This design was run with a modified .lib file in place of the original IHP SG13G2 PDK's. Gate delays, capacitances and power were changed (see the excerpt below), so these are not the results of the original IHP SG13G2. The PDK's .lef, .gds and wire RC files are unchanged.

--- src/rtl/up_down_counter_32.sv ---
// up_down_counter_32: loadable up/down counter with asynchronous active-high reset.
// Every rising edge either loads data, increments or decrements. There is no hold
// state. Arithmetic wraps modulo 2^WIDTH and overflow is not flagged.
module up_down_counter_32 #(
  parameter int WIDTH = 32
) (
  input  logic             clk,
  input  logic             rst,
  input  logic             load,
  input  logic             mode,
  input  logic [WIDTH-1:0] data,
  output logic [WIDTH-1:0] data_out
);

  localparam logic [WIDTH-1:0] ONE = {{(WIDTH-1){1'b0}}, 1'b1};

  // A 1-bit counter cannot be both loadable and meaningfully bidirectional here.
  generate
    if (WIDTH < 2) begin : g_width_check
      $error("up_down_counter_32: WIDTH must be at least 2");
    end
  endgenerate

  logic [WIDTH-1:0] r_count;
  logic [WIDTH-1:0] w_next;

  // Next-count selection: load has priority over direction.
  always_comb begin
    w_next = r_count;
    if (load) begin
      w_next = data;
    end else if (mode) begin
      w_next = r_count + ONE;
    end else begin
      w_next = r_count - ONE;
    end
  end

  // Count register. Reset clears it at once, without waiting for a clock edge.
  always_ff @(posedge clk or posedge rst) begin
    if (rst) begin
      r_count <= '0;
    end else begin
      r_count <= w_next;
    end
  end

  assign data_out = r_count;

endmodule

--- config.mk ---
export PLATFORM = ihp-sg13g2
export DESIGN_NAME = up_down_counter_32
export DESIGN_NICKNAME = d
export VERILOG_FILES = /design/src/rtl/up_down_counter_32.sv
export SDC_FILE = /design/constraint.sdc
export NUM_CORES = 1
export LEC_CHECK = 0
export ABC_CLOCK_PERIOD_IN_PS = 1300
export BUFFER_PORTS_ARGS = -buffer_cell sg13g2_buf_2
export CAP_MARGIN = 20
export CORE_MARGIN = 20
export CORE_UTILIZATION = 51
export CTS_BUF_LIST = sg13g2_buf_8
export DETAILED_ROUTE_END_ITERATION = 16
export LIB_FILES = /design/modified/sg13g2_stdcell_typ_1p20V_25C.lib
export PLACE_DENSITY = 0.8
export SLEW_MARGIN = 0
export SYNTH_ARGS = -nofsm -noshare
export SYNTH_HDL_FRONTEND = slang
export SYNTH_SLANG_ARGS = --single-unit
--- constraint.sdc ---
create_clock -name clk -period 1.3 [get_ports clk]
set_input_delay 0.26 -clock clk [delete_from_list [all_inputs] [get_ports clk]]
set_output_delay 0.26 -clock clk [all_outputs]
set_load 0.005 [all_outputs]
--- ihp-sg13g2_excerpts/config.mk ---
# Excerpt of ihp-sg13g2/config.mk
# A value set with ?= is a default, which the design's own settings replace.
export DONT_USE_CELLS += \
sg13g2_lgcp_1 \
sg13g2_sighold \
sg13g2_slgcp_1 \
sg13g2_dfrbp_2
export MIN_ROUTING_LAYER    ?= Metal2
export MAX_ROUTING_LAYER    ?= Metal5
--- ihp-sg13g2_excerpts/tech.lef ---
# Excerpt of ihp-sg13g2/lef/sg13g2_tech.lef
LAYER Metal2
  TYPE ROUTING ;
  DIRECTION VERTICAL ;
  PITCH 0.48 ;
  WIDTH 0.20 ;
END Metal2
LAYER Metal3
  TYPE ROUTING ;
  DIRECTION HORIZONTAL ;
  PITCH 0.42 ;
  WIDTH 0.20 ;
END Metal3
LAYER Metal4
  TYPE ROUTING ;
  DIRECTION VERTICAL ;
  PITCH 0.48 ;
  WIDTH 0.20 ;
END Metal4
LAYER Metal5
  TYPE ROUTING ;
  DIRECTION HORIZONTAL ;
  PITCH 0.42 ;
  WIDTH 0.20 ;
END Metal5
# Excerpt of ihp-sg13g2/lef/sg13g2_stdcell.lef
SITE CoreSite
  CLASS CORE ;
  SIZE 0.48 BY 3.78 ;
END CoreSite
--- ihp-sg13g2_excerpts/setRC.tcl ---
# Excerpt of ihp-sg13g2/setRC.tcl
# Resistance in kohm and capacitance in pF, per um of wire. Final timing uses extracted values instead.
set_layer_rc -layer Metal2 -resistance 2.53519E-03 -capacitance 1.69121E-04
set_layer_rc -layer Metal3 -resistance 1.54329E-03 -capacitance 1.82832E-04
set_layer_rc -layer Metal4 -resistance 6.31424E-04 -capacitance 1.66454E-04
set_layer_rc -layer Metal5 -resistance 6.84051E-04 -capacitance 8.57431E-05
set_wire_rc -signal -resistance 2.07259E-03 -capacitance 1.73072E-04
set_wire_rc -clock -resistance 2.48603E-03 -capacitance 1.44812E-04
--- ihp-sg13g2_excerpts/modified/cells.lib ---
/* modified .lib: these are not the original PDK's values */
/* An excerpt, not the whole library; the values are the modified ones that the flow read. Cells:
   for some kinds of gate, the type with the most instances after synthesis of the first run. It
   also covers part of the worst setup path after synthesis of the first run. Delay tables are given
   for some arcs of that path, cut to the rows and columns near its slews and loads. Of an arc's
   conditions, only those that set its delay on the path are kept. Further tables are examples, with
   their first few index points only. Other cells, attributes and tables are omitted. */
/* /design/modified/sg13g2_stdcell_typ_1p20V_25C.lib (modified) */
library (sg13g2_stdcell_typ_1p20V_25C) {
  delay_model : table_lookup;
  capacitive_load_unit (1,pf);
  leakage_power_unit : "1pW";
  time_unit : "1ns";
  voltage_unit : "1V";
  nom_voltage : 1.2;
  power_lut_template (POWER_7x7ds1) {
    variable_1 : input_transition_time;
    variable_2 : total_output_net_capacitance;
  }
  lu_table_template (TIMING_DELAY_7x7ds1) {
    variable_1 : input_net_transition;
    variable_2 : total_output_net_capacitance;
  }
  power_lut_template (passive_POWER_7x1ds1) {
    variable_1 : input_transition_time;
  }
  cell (sg13g2_a21o_1) {
    area : 12.7008;
    pin (X) {
      direction : "output";
      function : "((A1*A2)+B1)";
      timing () {
        related_pin : "A2";
        timing_sense : positive_unate;
        timing_type : combinational;
        when : "!B1";
        cell_fall (TIMING_DELAY_7x7ds1) {
          index_1 ("0.0186, 0.0966");
          index_2 ("0.001, 0.0234");
          values ( \
            "0.0874811, 0.143579", \
            "0.114669, 0.17134" \
          );
        }
      }
    }
    pin (A1) {
      direction : "input";
      capacitance : 0.00301651;
    }
    pin (A2) {
      direction : "input";
      capacitance : 0.00311615;
    }
    pin (B1) {
      direction : "input";
      capacitance : 0.00292111;
    }
  }
  cell (sg13g2_a21o_2) {
    area : 14.5152;
    pin (X) {
      direction : "output";
      function : "((A1*A2)+B1)";
      timing () {
        related_pin : "A2";
        timing_sense : positive_unate;
        timing_type : combinational;
        when : "!B1";
        cell_rise (TIMING_DELAY_7x7ds1) {
          index_1 ("0.0186, 0.0966, 0.174, 0.3294");
          index_2 ("0.001, 0.0468");
          values ( \
            "0.078365, 0.145652", \
            "0.108016, 0.175824", \
            "0.130258, 0.199285", \
            "0.163955, 0.235807" \
          );
        }
      }
    }
    pin (A1) {
      direction : "input";
      capacitance : 0.00321759;
    }
    pin (A2) {
      direction : "input";
      capacitance : 0.00321054;
    }
    pin (B1) {
      direction : "input";
      capacitance : 0.00305087;
    }
  }
  cell (sg13g2_a21oi_1) {
    area : 9.072;
    cell_leakage_power : 67.5414;
    pin (Y) {
      direction : "output";
      function : "!((A1*A2)+B1)";
    }
    pin (A1) {
      direction : "input";
      capacitance : 0.00334545;
    }
    pin (A2) {
      direction : "input";
      capacitance : 0.00338493;
    }
    pin (B1) {
      direction : "input";
      capacitance : 0.0031949;
    }
  }
  cell (sg13g2_a22oi_1) {
    area : 10.8486;
    pin (Y) {
      direction : "output";
      function : "!((A1*A2)+(B1*B2))";
      timing () {
        related_pin : "B1";
        timing_sense : negative_unate;
        timing_type : combinational;
        when : "(A1 * !A2)";
        cell_rise (TIMING_DELAY_7x7ds1) {
          index_1 ("0.0966, 0.174, 0.3294");
          index_2 ("0.001, 0.0234");
          values ( \
            "0.0762064, 0.195947", \
            "0.0943541, 0.225882", \
            "0.119538, 0.279368" \
          );
        }
      }
    }
    pin (A1) {
      direction : "input";
      capacitance : 0.00344501;
    }
    pin (A2) {
      direction : "input";
      capacitance : 0.00343622;
    }
    pin (B1) {
      direction : "input";
      capacitance : 0.00337204;
    }
    pin (B2) {
      direction : "input";
      capacitance : 0.00334708;
    }
  }
  cell (sg13g2_and2_1) {
    area : 9.072;
    cell_leakage_power : 71.5572;
    pin (X) {
      direction : "output";
      function : "(A*B)";
      timing () {
        related_pin : "A";
        timing_sense : positive_unate;
        timing_type : combinational;
        cell_rise (TIMING_DELAY_7x7ds1) {
          index_1 ("0.0186, 0.0966");
          index_2 ("0.001, 0.0234, 0.039");
          values ( \
            "0.0550269, 0.112118, 0.148392", \
            "0.0817444, 0.139643, 0.175854" \
          );
        }
      }
    }
    pin (A) {
      direction : "input";
      capacitance : 0.00320363;
    }
    pin (B) {
      direction : "input";
      capacitance : 0.00319551;
    }
  }
  cell (sg13g2_buf_1) {
    area : 7.2576;
    cell_leakage_power : 60.6744;
    pin (X) {
      direction : "output";
      function : "A";
      timing () {
        related_pin : "A";
        timing_sense : positive_unate;
        timing_type : combinational;
        cell_rise (TIMING_DELAY_7x7ds1) {
          index_1 ("0.0186, 0.0966, 0.174");
          index_2 ("0.001, 0.0234, 0.039");
          values ( \
            "0.0591441, 0.137225, 0.18908", \
            "0.0987394, 0.177581, 0.229521", \
            "0.123508, 0.203227, 0.255068" \
          );
        }
      }
    }
    pin (A) {
      direction : "input";
      capacitance : 0.00332718;
    }
  }
  cell (sg13g2_dfrbpq_1) {
    area : 48.9888;
    cell_leakage_power : 234.837;
    pin (Q) {
      direction : "output";
      function : "IQ";
      timing () {
        related_pin : "CLK";
        timing_sense : non_unate;
        timing_type : rising_edge;
        cell_rise (TIMING_DELAY_7x7ds1) {
          index_1 ("0.0186, 0.0966, 0.174");
          index_2 ("0.001, 0.0234, 0.039, 0.0648");
          values ( \
            "0.157875, 0.223772, 0.267521, 0.340109", \
            "0.195822, 0.262299, 0.306165, 0.378392", \
            "0.221748, 0.288102, 0.331958, 0.404174" \
          );
        }
      }
    }
    pin (CLK) {
      direction : "input";
      capacitance : 0.00276968;
      internal_power () {
        rise_power (passive_POWER_7x1ds1) {
          index_1 ("0.0186, 0.0966");
          values ( \
            "0.0133666, 0.0128992" \
          );
        }
      }
    }
    pin (D) {
      direction : "input";
      capacitance : 0.00141962;
    }
    pin (RESET_B) {
      direction : "input";
      capacitance : 0.00508666;
    }
    ff (IQ,IQN) {
      clear : "RESET_B'";
      clocked_on : "CLK";
      next_state : "D";
    }
  }
  cell (sg13g2_inv_1) {
    area : 5.4432;
    cell_leakage_power : 27.0914;
    pin (Y) {
      direction : "output";
      function : "!(A)";
      timing () {
        related_pin : "A";
        timing_sense : negative_unate;
        timing_type : combinational;
        cell_rise (TIMING_DELAY_7x7ds1) {
          index_1 ("0.0186, 0.0966, 0.174");
          index_2 ("0.001, 0.0234");
          values ( \
            "0.0164518, 0.0679175", \
            "0.0318667, 0.101903", \
            "0.0395674, 0.128824" \
          );
        }
      }
    }
    pin (A) {
      direction : "input";
      capacitance : 0.00283878;
    }
  }
  cell (sg13g2_mux2_1) {
    area : 18.144;
    cell_leakage_power : 83.7553;
    pin (X) {
      direction : "output";
      function : "(!S*A0)+(S*A1)";
      timing () {
        related_pin : "S";
        timing_sense : negative_unate;
        timing_type : combinational;
        when : "(A0 * !A1)";
        cell_fall (TIMING_DELAY_7x7ds1) {
          index_1 ("0.0186, 0.0966");
          index_2 ("0.001, 0.0234, 0.039");
          values ( \
            "0.112272, 0.165794, 0.195057", \
            "0.139314, 0.192778, 0.222139" \
          );
        }
      }
    }
    pin (A0) {
      direction : "input";
      capacitance : 0.00275274;
    }
    pin (A1) {
      direction : "input";
      capacitance : 0.00285576;
    }
    pin (S) {
      direction : "input";
      capacitance : 0.00499981;
    }
  }
  cell (sg13g2_nand2_1) {
    area : 7.2576;
    cell_leakage_power : 51.9972;
    pin (Y) {
      direction : "output";
      function : "!(A*B)";
    }
    pin (A) {
      direction : "input";
      capacitance : 0.00389601;
    }
    pin (B) {
      direction : "input";
      capacitance : 0.00402046;
    }
  }
  cell (sg13g2_nand4_1) {
    area : 10.8864;
    pin (Y) {
      direction : "output";
      function : "!(A*B*C*D)";
      timing () {
        related_pin : "D";
        timing_sense : negative_unate;
        timing_type : combinational;
        cell_fall (TIMING_DELAY_7x7ds1) {
          index_1 ("0.0966, 0.174");
          index_2 ("0.001, 0.0234, 0.039");
          values ( \
            "0.0946508, 0.252287, 0.359219", \
            "0.110055, 0.272689, 0.380089" \
          );
        }
      }
    }
    pin (A) {
      direction : "input";
      capacitance : 0.00387589;
    }
    pin (B) {
      direction : "input";
      capacitance : 0.00406396;
    }
    pin (C) {
      direction : "input";
      capacitance : 0.00408924;
    }
    pin (D) {
      direction : "input";
      capacitance : 0.00404911;
    }
  }
  cell (sg13g2_nor2_1) {
    area : 7.2576;
    cell_leakage_power : 29.8525;
    pin (Y) {
      direction : "output";
      function : "!(A+B)";
    }
    pin (A) {
      direction : "input";
      capacitance : 0.003588;
    }
    pin (B) {
      direction : "input";
      capacitance : 0.00344449;
    }
  }
  cell (sg13g2_nor4_2) {
    area : 21.7728;
    pin (Y) {
      direction : "output";
      function : "!(A+B+C+D)";
      timing () {
        related_pin : "C";
        timing_sense : negative_unate;
        timing_type : combinational;
        cell_rise (TIMING_DELAY_7x7ds1) {
          index_1 ("0.174, 0.3294");
          index_2 ("0.001, 0.0468");
          values ( \
            "0.108796, 0.346041", \
            "0.127743, 0.386889" \
          );
        }
      }
    }
    pin (A) {
      direction : "input";
      capacitance : 0.00679548;
    }
    pin (B) {
      direction : "input";
      capacitance : 0.00674625;
    }
    pin (C) {
      direction : "input";
      capacitance : 0.00669303;
    }
    pin (D) {
      direction : "input";
      capacitance : 0.00653008;
    }
  }
  cell (sg13g2_o21ai_1) {
    area : 9.072;
    cell_leakage_power : 74.7176;
    pin (Y) {
      direction : "output";
      function : "!((A1+A2)*B1)";
      timing () {
        related_pin : "A1";
        timing_sense : negative_unate;
        timing_type : combinational;
        cell_rise (TIMING_DELAY_7x7ds1) {
          index_1 ("0.0186, 0.0966, 0.174");
          index_2 ("0.001, 0.0234");
          values ( \
            "0.0828835, 0.277297", \
            "0.118232, 0.31748", \
            "0.141216, 0.351869" \
          );
        }
      }
      internal_power () {
        related_pin : "B1";
        rise_power (POWER_7x7ds1) {
          index_1 ("0.0186, 0.0966");
          index_2 ("0.001, 0.0234, 0.039");
          values ( \
            "0.00131187, 0.00170969, 0.00170378", \
            "0.00119306, 0.00152686, 0.00155704" \
          );
        }
      }
    }
    pin (A1) {
      direction : "input";
      capacitance : 0.00340527;
    }
    pin (A2) {
      direction : "input";
      capacitance : 0.00337401;
    }
    pin (B1) {
      direction : "input";
      capacitance : 0.00324173;
    }
  }
  cell (sg13g2_or3_1) {
    area : 12.7008;
    cell_leakage_power : 41.4538;
    pin (X) {
      direction : "output";
      function : "(A+B+C)";
      timing () {
        related_pin : "A";
        timing_sense : positive_unate;
        timing_type : combinational;
        cell_rise (TIMING_DELAY_7x7ds1) {
          index_1 ("0.0186, 0.0966");
          index_2 ("0.001, 0.0234");
          values ( \
            "0.0581008, 0.118977", \
            "0.0948978, 0.156129" \
          );
        }
      }
    }
    pin (A) {
      direction : "input";
      capacitance : 0.00274988;
    }
    pin (B) {
      direction : "input";
      capacitance : 0.00267929;
    }
    pin (C) {
      direction : "input";
      capacitance : 0.00254726;
    }
  }
  cell (sg13g2_xnor2_1) {
    area : 14.5152;
    cell_leakage_power : 75.9591;
    pin (Y) {
      direction : "output";
      function : "!(A^B)";
      timing () {
        related_pin : "A";
        timing_sense : non_unate;
        timing_type : combinational;
        cell_rise (TIMING_DELAY_7x7ds1) {
          index_1 ("0.0186, 0.0966");
          index_2 ("0.001, 0.0234, 0.039");
          values ( \
            "0.0456927, 0.156589, 0.232131", \
            "0.0688278, 0.18361, 0.259458" \
          );
        }
      }
      internal_power () {
        related_pin : "B";
        rise_power (POWER_7x7ds1) {
          index_1 ("0.0186, 0.0966");
          index_2 ("0.001, 0.0234");
          values ( \
            "0.00548872, 0.0054659", \
            "0.00525605, 0.00536483" \
          );
        }
      }
    }
    pin (A) {
      direction : "input";
      capacitance : 0.00820781;
    }
    pin (B) {
      direction : "input";
      capacitance : 0.00742893;
    }
  }
}
Results with the modified .lib:
# After elaboration in Yosys (flattened, before gate mapping)
# Index checks and enable logic that the tools add are counted.
[totals]
out_inout_bits = 32
elab_cells = 5
inputBits = 36
ff_bits = 32
[classes]
n_addsub = 2
muxes = 2
[ops]
columns = ["op", "n"]
rows = [
  ["2-to-1 mux 32 bit", 2],
  ["adder 32 x 1 -> 32 bit, second input constant", 1],
  ["subtractor 32 x 1 -> 32 bit, second input constant", 1],
]

# Longest topological paths before layout
# Gate-level depths: netlist of the first run.
[logic_depth]
depth_word = 3
ltp_mapped = 8

# Least setup slack after synthesis of the first run
# Ideal clock, no wire load.
[synth_path]
kind = "register to register"
startpoint = "reg r_count[4], in the netlist data_out[4]"
endpoint = "reg r_count[30], in the netlist data_out[30]"
t_arrival_ps = 1301
t_required_ps = 1181
stages_incl_launch_ff = 8
path_slack_ps = -120
synth_period_minus_slack_ps = 1420
n_path_buf = 0
path_cell_list = "dfrbpq_1 -> nand4_1 -> nor4_2 -> nand3_1 -> a22oi_1 -> a21o_2 -> mux2_1 -> a21o_1"
[synth_via]
elab_chain_cells = 3
elab_cells_between_ends = 4
[synth_lines]
columns = ["item", "line", "text"]
rows = [
  ["start, declared", "24", "logic [WIDTH-1:0] r_count;"],
  ["start signal, assigned", "44", "r_count <= w_next;"],
  ["subtractor 32 x 1 -> 32 bit / adder 32 x 1 -> 32 bit (equally long branches)", "35, 33", ""],
  ["2-to-1 mux 32 bit *", "32", "end else if (mode) begin"],
  ["2-to-1 mux 32 bit *", "30", "if (load) begin"],
  ["net w_next[30]", "25", "logic [WIDTH-1:0] w_next;"],
]
# The timed path passes the listed nets; every way through them passes the cells marked *.

# Worst setup path after layout of the first run
[layout_path]
startpoint = "reg r_count[4], in the netlist data_out[4]"
endpoint = "reg r_count[31], in the netlist data_out[31]"
# The elaborated chain is that of the path after synthesis.

# Cells and area after synthesis of the first run, for the excerpt's cell types
[synth_cell_usage]
columns = ["cell", "n", "total_area_um2"]
rows = [
  ["nand2_1", 44, 319.3],
  ["o21ai_1", 37, 335.7],
  ["dfrbpq_1", 32, 1567.6],
  ["xnor2_1", 23, 333.8],
  ["nor2_1", 19, 137.9],
  ["nand4_1", 11, 119.8],
  ["a21oi_1", 10, 90.7],
  ["and2_1", 10, 90.7],
  ["buf_1", 9, 65.3],
  ["inv_1", 9, 49.0],
  ["mux2_1", 7, 127.0],
  ["a22oi_1", 7, 75.9],
  ["a21o_1", 5, 63.5],
  ["or3_1", 5, 63.5],
  ["nor4_2", 3, 65.3],
  ["a21o_2", 1, 14.5],
  ["types not in the excerpt (14)", 73, 814.7],
  ["all cells", 305, 4334.3],
]

# Worst setup path after synthesis of the first run, arc by arc
# Ideal clock, no wire load.
[synth_launch]
kind = "register to register"
launch_clock_arrival_ns = 0.0000
[synth_path_arcs]
columns = ["cell", "arc", "edges", "in_slew_ns", "load_cap_pF", "arc_delay_ns"]
rows = [
  ["dfrbpq_1", "CLK to Q", "rise to rise", 0.0000, 0.0354, 0.2483],
  ["nand4_1", "D to Y", "rise to fall", 0.1528, 0.0161, 0.2143],
  ["nor4_2", "C to Y", "fall to rise", 0.1873, 0.0196, 0.2074],
  ["nand3_1", "C to Y", "rise to fall", 0.1946, 0.0100, 0.1431],
  ["a22oi_1", "B1 to Y", "fall to rise", 0.1101, 0.0115, 0.1364],
  ["a21o_2", "A2 to X", "rise to rise", 0.1247, 0.0133, 0.1344],
  ["mux2_1", "S to X", "rise to fall", 0.0408, 0.0031, 0.1249],
  ["a21o_1", "A2 to X", "fall to fall", 0.0297, 0.0014, 0.0924],
]
[synth_capture]
t_arrival_ns = 1.3013
t_required_ns = 1.1808
path_slack_ns = -0.1204

Results with the modified .lib:
==> run summary, run 1 <==
outcome = finished with violations
failing checks = setup timing
Max IR drop VDD = 12000 uV
Hold Vio Cnt, Final = 0
WL final = 11.8 mm
row cnt = 23
Critical Path End Type = flip-flop
first-pass GRT wire length = 18.2 mm
WL per Instance = 24.8 microns
Synth Area per Inst = 14.2 sq um
placed wire-length estimate = 8.94 mm
Routed Antenna Nets = 0
Detailed Route Iter0 Violations = 176
Synth cell types = 30
Die Width = 132 microns
Setup-failing EPs final = 20
TritonCTS clock tree = built
filler instances = 346
Synth Flop Type = dfrbpq_1
tap cells = 0
gp weighted congestion = 0.510
max-slew violation total from the final report = 0
Hold-fix buffers, CTS = 0
clock buffer depth = 2
placed instance count = 449
gr usage total = 9.29%
total number of vias = 2886
WP data arrival = 1.55 ns
Max-Slew Margin vs Limit = 88.5%
largest family of logic cells by synthesized area = simple AND/OR/NAND/NOR gates
worst slew pin tran = 0.287 ns
FMAX = 684 MHz
worst skew pair latency = 0.24 ns
maxcap violations = 0
GRT busiest layer = Metal2
largest net degree at the start of global routing = 9
CORE AREA = 7970 sq um
Yosys warnings = 1
vias in the first global route = 2806
Synth top cells by count = 44 x nand2_1, 37 x o21ai_1, 32 x dfrbpq_1, 23 x xnor2_1, 19 x nor2_1
Top-Level Pins = 68
grt Metal4 use = 0.0807%
Final nets = 507
dominant cell type by area after synthesis = dfrbpq_1
crit path setup slack, layout = -0.163 ns
crit-path max FO = 5
simple-gate share of the synthesized area = 32.8%
Initial Util = 54.4%
post-synth top area share = 36.2%
post-route insts no fill = 476
Sink Count = 32
worst path required time = 1.39 ns
unrepaired setup endpoints after global routing = true
top-count cell post-synth = nand2_1
LEAKAGE = 95.7 nW
top post-synthesis cells by area = dfrbpq_1 36%, o21ai_1 7.7%, xnor2_1 7.7%
startpoint types = flip-flop
initial antenna violation count = 0
Hold WC Path Type = primary input to flip-flop
Root Driver = buf_8
Gate Count Post-Synth = 305
Synth-to-Final Area Change = 41.1%
diode count = 0
synthesized area = 4330 sq um
grt Metal2 use = 24.1%
die height = 132 microns
mux cell area share after synthesis = 3.39%
max-fanout violation count = 0
WS Path Type = flip-flop to flip-flop
GR Layer Usage Metal3 = 14.2%
max reg flops = 32
worst clock skew = 0.00720 ns
total gr overflow = 0
H-tree Lvls = 3
IO Port Bufs = 67
Syn Nets = 341
Pwr Total = 3.27 mW
drt first pass iters = 5
share of post-route cells with drive strength above 1 = 29.6%
register bit count reported by yosys = 32
area of the die = 17500 sq um
DR DRC count = 0
fin crit period = 1.46 ns
XOR/XNOR share of the synthesized area = 11.1%
part of the Yosys area used for sequential elements = 36.2%
power density over the cells = 534 nW/um^2
clock-pin slew on the worst setup and hold paths = 0.03 ns
Compound-Gate Fraction of Synth Area = 13.7%
TritonCTS buffer count = 9
vias per std cell = 6.06
Final Cycle Share = 113%
## path summary, 6_finish.rpt
check / to / slack [ns] / cells past startpoint / startpoint
max reg2reg: data_out[31]$_DFF_PP0_ / -0.16 / 8 / data_out[4]$_DFF_PP0_
min: data_out[11]$_DFF_PP0_ / 0.20 / 3 / data[11]
min in group asynchronous: data_out[5]$_DFF_PP0_ / 0.39 / 2 / rst
min reg2reg: data_out[31]$_DFF_PP0_ / 0.41 / 2 / data_out[31]$_DFF_PP0_
max: data_out[31]$_DFF_PP0_ / -0.16 / 8 / data_out[4]$_DFF_PP0_
max in group asynchronous: data_out[26]$_DFF_PP0_ / 0.54 / 3 / rst
## layout by cell type (no fill, tap or decap), drive strengths merged
| cell | n |
|---|---|
| buf | 174 |
| nand2 | 44 |
| o21ai | 37 |
| dfrbpq | 32 |
| xnor2 | 23 |
| nor2 | 19 |
| inv | 16 |
| nand3 | 12 |
| nor4 | 12 |
| nand4 | 11 |
| and2 | 10 |
| xor2 | 10 |
| a21oi | 10 |
| nor3 | 9 |
| mux2 | 8 |
| a22oi | 7 |
| and3 | 7 |
| nand2b | 6 |
| a21o | 6 |
| nor2b | 5 |
| or3 | 5 |
| or2 | 5 |
| and4 | 4 |
| or4 | 3 |
| a221oi | 1 |
## cells by family (layout without fill, tap and decap cells)
logic type	Yosys count	after routing
AO/OA/AOI/OAI	61	61
buffers and inverters	19	190
AND/OR/NAND/NOR	152	152
XOR/XNOR	33	33
multiplexers	8	8
flip-flops	32	32
## cell type report
type / instances / area, sq um / share of cell area, %
clock buffers: 9 / 212 / 3.47
repair buffers: 165 / 1440 / 23.6
multi-input cells: 254 / 2790 / 45.6
clock inverters: 7 / 38.1 / 0.623
flip-flops and latches: 32 / 1580 / 25.9
inverters: 9 / 49.0 / 0.801
## worst max-delay path, stage by stage, from the launching register on
cell and delay (ns):
dfrbpq_2 0.19, or2_2 0.13, nor4_2 0.24, nand4_1 0.16, buf_1 0.15, or4_1 0.15, o21ai_1 0.08, xnor2_1 0.08
o21ai_1 0.13
## stage by stage
step	util [%]	hold WS [ns]	TNS, ns	worst slack [ns]	area, sq um
after detailed placement	70.0	0.377	-4.71	-0.262	5580
after floorplan	-	0.340	-0.0248	-0.0221	4360
after global routing	76.7	0.176	-3.38	-0.222	6110
final	76.7	0.202	-1.55	-0.163	6110
after CTS	75.3	0.183	-1.07	-0.115	6000
after global placement	70.0	0.370	-3.86	-0.230	5580
## routing by layer
| layer | up-vias | share of wire, % | routed length (microns) |
|---|---|---|---|
| Metal1 | 1449 | - | - |
| Metal2 | 1307 | 51 | 5990 |
| Metal3 | 130 | 42 | 4990 |
| Metal4 | 0 | 6.8 | 801 |
| Metal5 | - | 0 | 0 |
## where the power goes
part / switching, mW / total [mW] / internal [mW]
logic: 0.424 / 0.688 / 0.264
clock network: 0.347 / 0.707 / 0.360
registers: 0.0942 / 1.87 / 1.78
## timing repair
item	4_1_cts	5_1_grt
gates resized for setup	19	22
gates cloned	0	0
setup endpoints to repair	23	27
setup buffers	9	4
pin swaps	23	17
(Power assumes the default switching activity.)
==> inputs of run 2 (changes only) <==
--- a/config.mk
+++ b/config.mk
@@ -8,9 +8,11 @@
 export ABC_CLOCK_PERIOD_IN_PS = 1300
 export BUFFER_PORTS_ARGS = -buffer_cell sg13g2_buf_2
 export CAP_MARGIN = 20
+export CORE_ASPECT_RATIO = 0.5
 export CORE_MARGIN = 20
 export CORE_UTILIZATION = 51
 export CTS_BUF_LIST = sg13g2_buf_8
+export CTS_CLUSTER_DIAMETER = 80
 export DETAILED_ROUTE_END_ITERATION = 16
 export LIB_FILES = /design/modified/sg13g2_stdcell_typ_1p20V_25C.lib
 export PLACE_DENSITY = 0.8
Results with the modified .lib:
==> run summary, run 2 (synthesized netlist as in run 1, its figures left out) <==
Critical Path End Type = flip-flop
clock-pin slew on the worst setup and hold paths = 0.03 ns
drt first pass iters = 4
Hold Vio Cnt, Final = 0
Design Area, Final = 6130 sq um
failing checks = setup timing
largest net degree at the start of global routing = 9
vias per std cell = 6.13
crit path setup slack, layout = -0.242 ns
gr usage total = 8.73%
cell family with most CP delay = simple AND/OR/NAND/NOR gates
max-fanout violation count = 0
Final Cycle Share = 119%
diode count = 0
WL final = 12.0 mm
startpoint types = flip-flop
placed wire-length estimate = 9.05 mm
max reg flops = 32
CORE AREA = 7870 sq um
Die Width = 170 microns
gp weighted congestion = 0.532
TritonCTS clock tree = built
most common cell after layout, fill and taps aside = buf_2
first-pass GRT wire length = 17.9 mm
Max IR drop VDD = 11700 uV
Top-Level Pins = 68
max incr delay on CP = 0.23 ns
TritonCTS buffer count = 9
Placement Cell Area = 5580 sq um
Fin Setup TNS = -2.92 ns
CP max stage cell = nand4_1
Max-Slew Margin vs Limit = 88.1%
clock buffer depth = 2
crit path cell chain = nand4_1, buf_1, or4_1, buf_2, nor4_2, a22oi_1, xor2_1, o21ai_1
max-slew violation total from the final report = 0
Routed Antenna Nets = 0
r2r setup slk = -0.24 ns
total gr overflow = 0
Synth-to-Final Area Change = 41.4%
DR DRC count = 0
FMAX = 649 MHz
IO Port Bufs = 67
Root Driver = buf_8
worst skew pair latency = 0.25 ns
Hold-fix buffers, CTS = 0
share of post-route cells with drive strength above 1 = 28.7%
WS Path Type = flip-flop to flip-flop
Metal3 wire len = 5.23 mm
LEAKAGE = 90.9 nW
worst slew pin tran = 0.299 ns
Hold WC Path Type = primary input to flip-flop
commonest non-fill, non-tap cells in the layout = 85 x buf_2, 75 x buf_1, 40 x nand2_1
Worst setup endpoint = data_out[26]$_DFF_PP0_
worst path required time = 1.40 ns
crit-path max FO = 4
initial antenna violation count = 0
WL Metal4 = 957 microns
HP Start = data[9]
WL per Instance = 25.2 microns
maxcap violations = 0
WP depth = 8
tap cells = 0
Detailed Route Iter0 Violations = 252
R2R depth = 8
total number of vias = 2932
worst clock skew = 0.00675 ns
CP startpoint = data_out[5]$_DFF_PP0_
worst path buffer plus inverter count = 2
RR Startpoint = data_out[5]$_DFF_PP0_
Initial Util = 55.1%
power density over the cells = 534 nW/um^2
fin crit period = 1.54 ns
WP data arrival = 1.64 ns
unrepaired setup endpoints after global routing = true
area of the die = 17900 sq um
die height = 105 microns
Sink Count = 32
Metal2 Wirelength = 5.81 mm
vias in the first global route = 2862
row cnt = 16
WHS = 0.191 ns
Setup-failing EPs final = 23
Reg-to-Reg End = data_out[26]$_DFF_PP0_
H-tree Lvls = 3
outcome = finished with violations
Final nets = 509
-- run 2: area by class of cell --
class	instances	area (sq um)
clock buffers	9	212
fillers	326	1740
repair buffers	167	1460
flip-flops and latches	32	1580
multi-input cells	254	2790
inverters	9	49.0
clock inverters	7	38.1
-- run 2: what timing repair did --
item,in CTS,in global routing
endpoints found under the setup margin,24,26
setup buffers,9,11
pin swaps,34,34
gates resized for setup,16,23
-- run 2: report_power, final --
group          switching [mW]  internal [mW]  total [mW]
Clock                   0.354          0.360       0.714
Sequential             0.0970           1.78        1.87
Combinational           0.421          0.265       0.686
-- run 2: metal layers --
metal | up-vias | share of wire (%) | global-route usage [%]
Metal1 | 1450 | - | -
Metal2 | 1313 | 48 | 21.4
Metal3 | 165 | 43 | 13.7
Metal4 | 4 | 8.0 | 0.997
Metal5 | - | 0.27 | 0
-- run 2: worst min-delay path by stage --
stage,end,slack [ns],cells after the start
after floorplan,data_out[31]$_DFF_PP0_,0.34,2
after global placement,data_out[31]$_DFF_PP0_,0.36,2
after detailed placement,data_out[31]$_DFF_PP0_,0.37,2
after CTS,data_out[9]$_DFF_PP0_,0.19,3
after global routing,data_out[28]$_DFF_PP0_,0.19,2
final,data_out[9]$_DFF_PP0_,0.19,3
-- run 2: through the flow --
stage / utilization [%] / instances / total power, mW / setup slack [ns]
finish: 77.9 / 478 / 3.27 / -0.242
global route: 77.9 / 478 / 3.39 / -0.281
CTS: 75.6 / 470 / 3.22 / -0.108
detailed placement: 70.9 / 448 / 2.49 / -0.355
global placement: 70.9 / 448 / 2.46 / -0.248
floorplan: - / 305 / 2.20 / -0.0221
-- run 2: worst reg2reg max path, delay by kind of cell, from the launching register on --
family	cells	stage delay (ns)
flops	1	0.20
simple gates	3	0.57
buf+inv	2	0.28
xor+xnor	1	0.10
compound gates	2	0.26
==> inputs of run 3 (changes only) <==
==> constraint.sdc (replaced) <==
create_clock -name clk -period 1.3 [get_ports clk]
set_input_delay 0.065 -clock clk [delete_from_list [all_inputs] [get_ports clk]]
set_output_delay 0.065 -clock clk [all_outputs]
set_load 0.005 [all_outputs]
Results with the modified .lib:
==> run summary, run 3 (synthesized netlist as in run 1, its figures left out) <==
CP max stage cell = dfrbpq_2
TritonCTS buffer count = 9
max-fanout violation count = 0
total gr overflow = 0
max incr delay on CP = 0.20 ns
worst clock skew = 0.00426 ns
multi-input logic area = 2760 sq um
LEAKAGE = 88.7 nW
tap cells = 0
Detailed Route Iter0 Violations = 245
Root Driver = buf_8
worst path required time = 1.42 ns
cell family with most CP delay = simple AND/OR/NAND/NOR gates
gr usage total = 8.48%
row cnt = 16
Pwr Total = 3.22 mW
max-slew violation total from the final report = 0
crit path setup slack, layout = -0.179 ns
vias per std cell = 6.02
crit path cell chain = nand4_1, buf_1, nor4_2, nand3_1, a22oi_1, a21o_2, mux2_1, a21o_1
worst slew pin tran = 0.274 ns
die height = 105 microns
first-pass GRT wire length = 17.4 mm
drt first pass iters = 4
largest net degree at the start of global routing = 9
WP depth = 8
power density over the cells = 532 nW/um^2
gp weighted congestion = 0.501
Fin Setup TNS = -2.02 ns
clock buffer depth = 2
vias in the first global route = 2869
DR DRC count = 0
Synth-to-Final Area Change = 39.4%
clock-pin slew on the worst setup and hold paths = 0.03 ns
max reg flops = 32
Max IR drop VDD = 9660 uV
Final Cycle Share = 114%
WL per Instance = 23.6 microns
maxcap violations = 0
filler instances = 374
WP data arrival = 1.60 ns
startpoint types = flip-flop
Core Util, Final = 76.8%
Max-Slew Margin vs Limit = 89.1%
Initial Util = 55.1%
Hold-fix buffers, CTS = 0
R2R depth = 8
WL final = 11.2 mm
WS Path Type = flip-flop to flip-flop
IO Port Bufs = 67
Hold WC Path Type = primary input to flip-flop
fin crit period = 1.48 ns
Sink Count = 32
Critical Path End Type = flip-flop
total number of vias = 2866
Hold Vio Cnt, Final = 0
CORE AREA = 7870 sq um
diode count = 0
Setup-failing EPs final = 19
share of post-route cells with drive strength above 1 = 29.0%
Final nets = 507
commonest non-fill, non-tap cells in the layout = 90 x buf_2, 71 x buf_1, 41 x nand2_1
most common cell after layout, fill and taps aside = buf_2
outcome = finished with violations
placed wire-length estimate = 8.78 mm
area of the die = 17900 sq um
failing checks = setup timing
Top-Level Pins = 68
worst skew pair latency = 0.23 ns
crit-path max FO = 3
Hold Path Depth = 3
pre-CTS WS = -0.160 ns
register area = 1580 sq um
initial antenna violation count = 0
TritonCTS clock tree = built
FMAX = 676 MHz
H-tree Lvls = 3
worst path buffer plus inverter count = 1
unrepaired setup endpoints after global routing = true
Routed Antenna Nets = 0
Die Width = 170 microns
-- run 3: cell types whose count changed in the layout (fill, tap and decap cells not counted), sizes merged --
cell | previous run | this run
buf | 176 | 174
-- run 3: worst paths after layout --
kind,start,endpoint,slack (ns)
max,data_out[4]$_DFF_PP0_,data_out[30]$_DFF_PP0_,-0.18
min,data[10],data_out[10]$_DFF_PP0_,0.01
max reg2reg,data_out[4]$_DFF_PP0_,data_out[30]$_DFF_PP0_,-0.18
min reg2reg,data_out[31]$_DFF_PP0_,data_out[31]$_DFF_PP0_,0.37
max in group asynchronous,rst,data_out[21]$_DFF_PP0_,0.75
min in group asynchronous,rst,data_out[14]$_DFF_PP0_,0.19
-- run 3: power breakdown --
part | switching (mW) | internal [mW]
logic | 0.403 | 0.252
registers | 0.0897 | 1.78
clock network | 0.336 | 0.360
total | 0.828 | 2.39
-- run 3: repair_timing --
| action | 4_1_cts | 5_1_grt |
|---|---|---|
| setup endpoints to repair | 21 | 26 |
| endpoints found under the hold margin | 0 | 0 |
| pin swaps | 23 | 22 |
| setup buffers | 12 | 8 |
| gates resized for setup | 13 | 23 |
-- run 3: through the flow --
step	instances	instance area, sq um	hold WS (ns)
5_1_grt	476	6040	0.00257
4_1_cts	469	5920	0.00129
3_5_place_dp	442	5520	0.253
2_1_floorplan	305	4360	0.169
6_report	476	6040	0.0124
3_3_place_gp	442	5520	0.249
-- run 3: area by class of cell --
| class | count | area share [%] |
|---|---|---|
| flip-flops and latches | 32 | 26.2 |
| repair buffers | 165 | 23.1 |
| clock inverters | 7 | 0.630 |
| clock buffers | 9 | 3.51 |
| inverters | 9 | 0.811 |
| multi-input cells | 254 | 45.7 |
-- run 3: worst min-delay path, delay by kind of cell --
kind	cells	cell delay (ns)
buf+inv	1	0.07
simple gates	1	0.03
compound gates	1	0.04
-- run 3: routing by layer --
metal / global-route usage (%) / wire length (microns) / vias to the layer above
Metal5: 0 / 0 / -
Metal3: 13.9 / 5050 / 117
Metal4: 0.157 / 555 / 0
Metal2: 20.7 / 5610 / 1305
Metal1: - / - / 1444
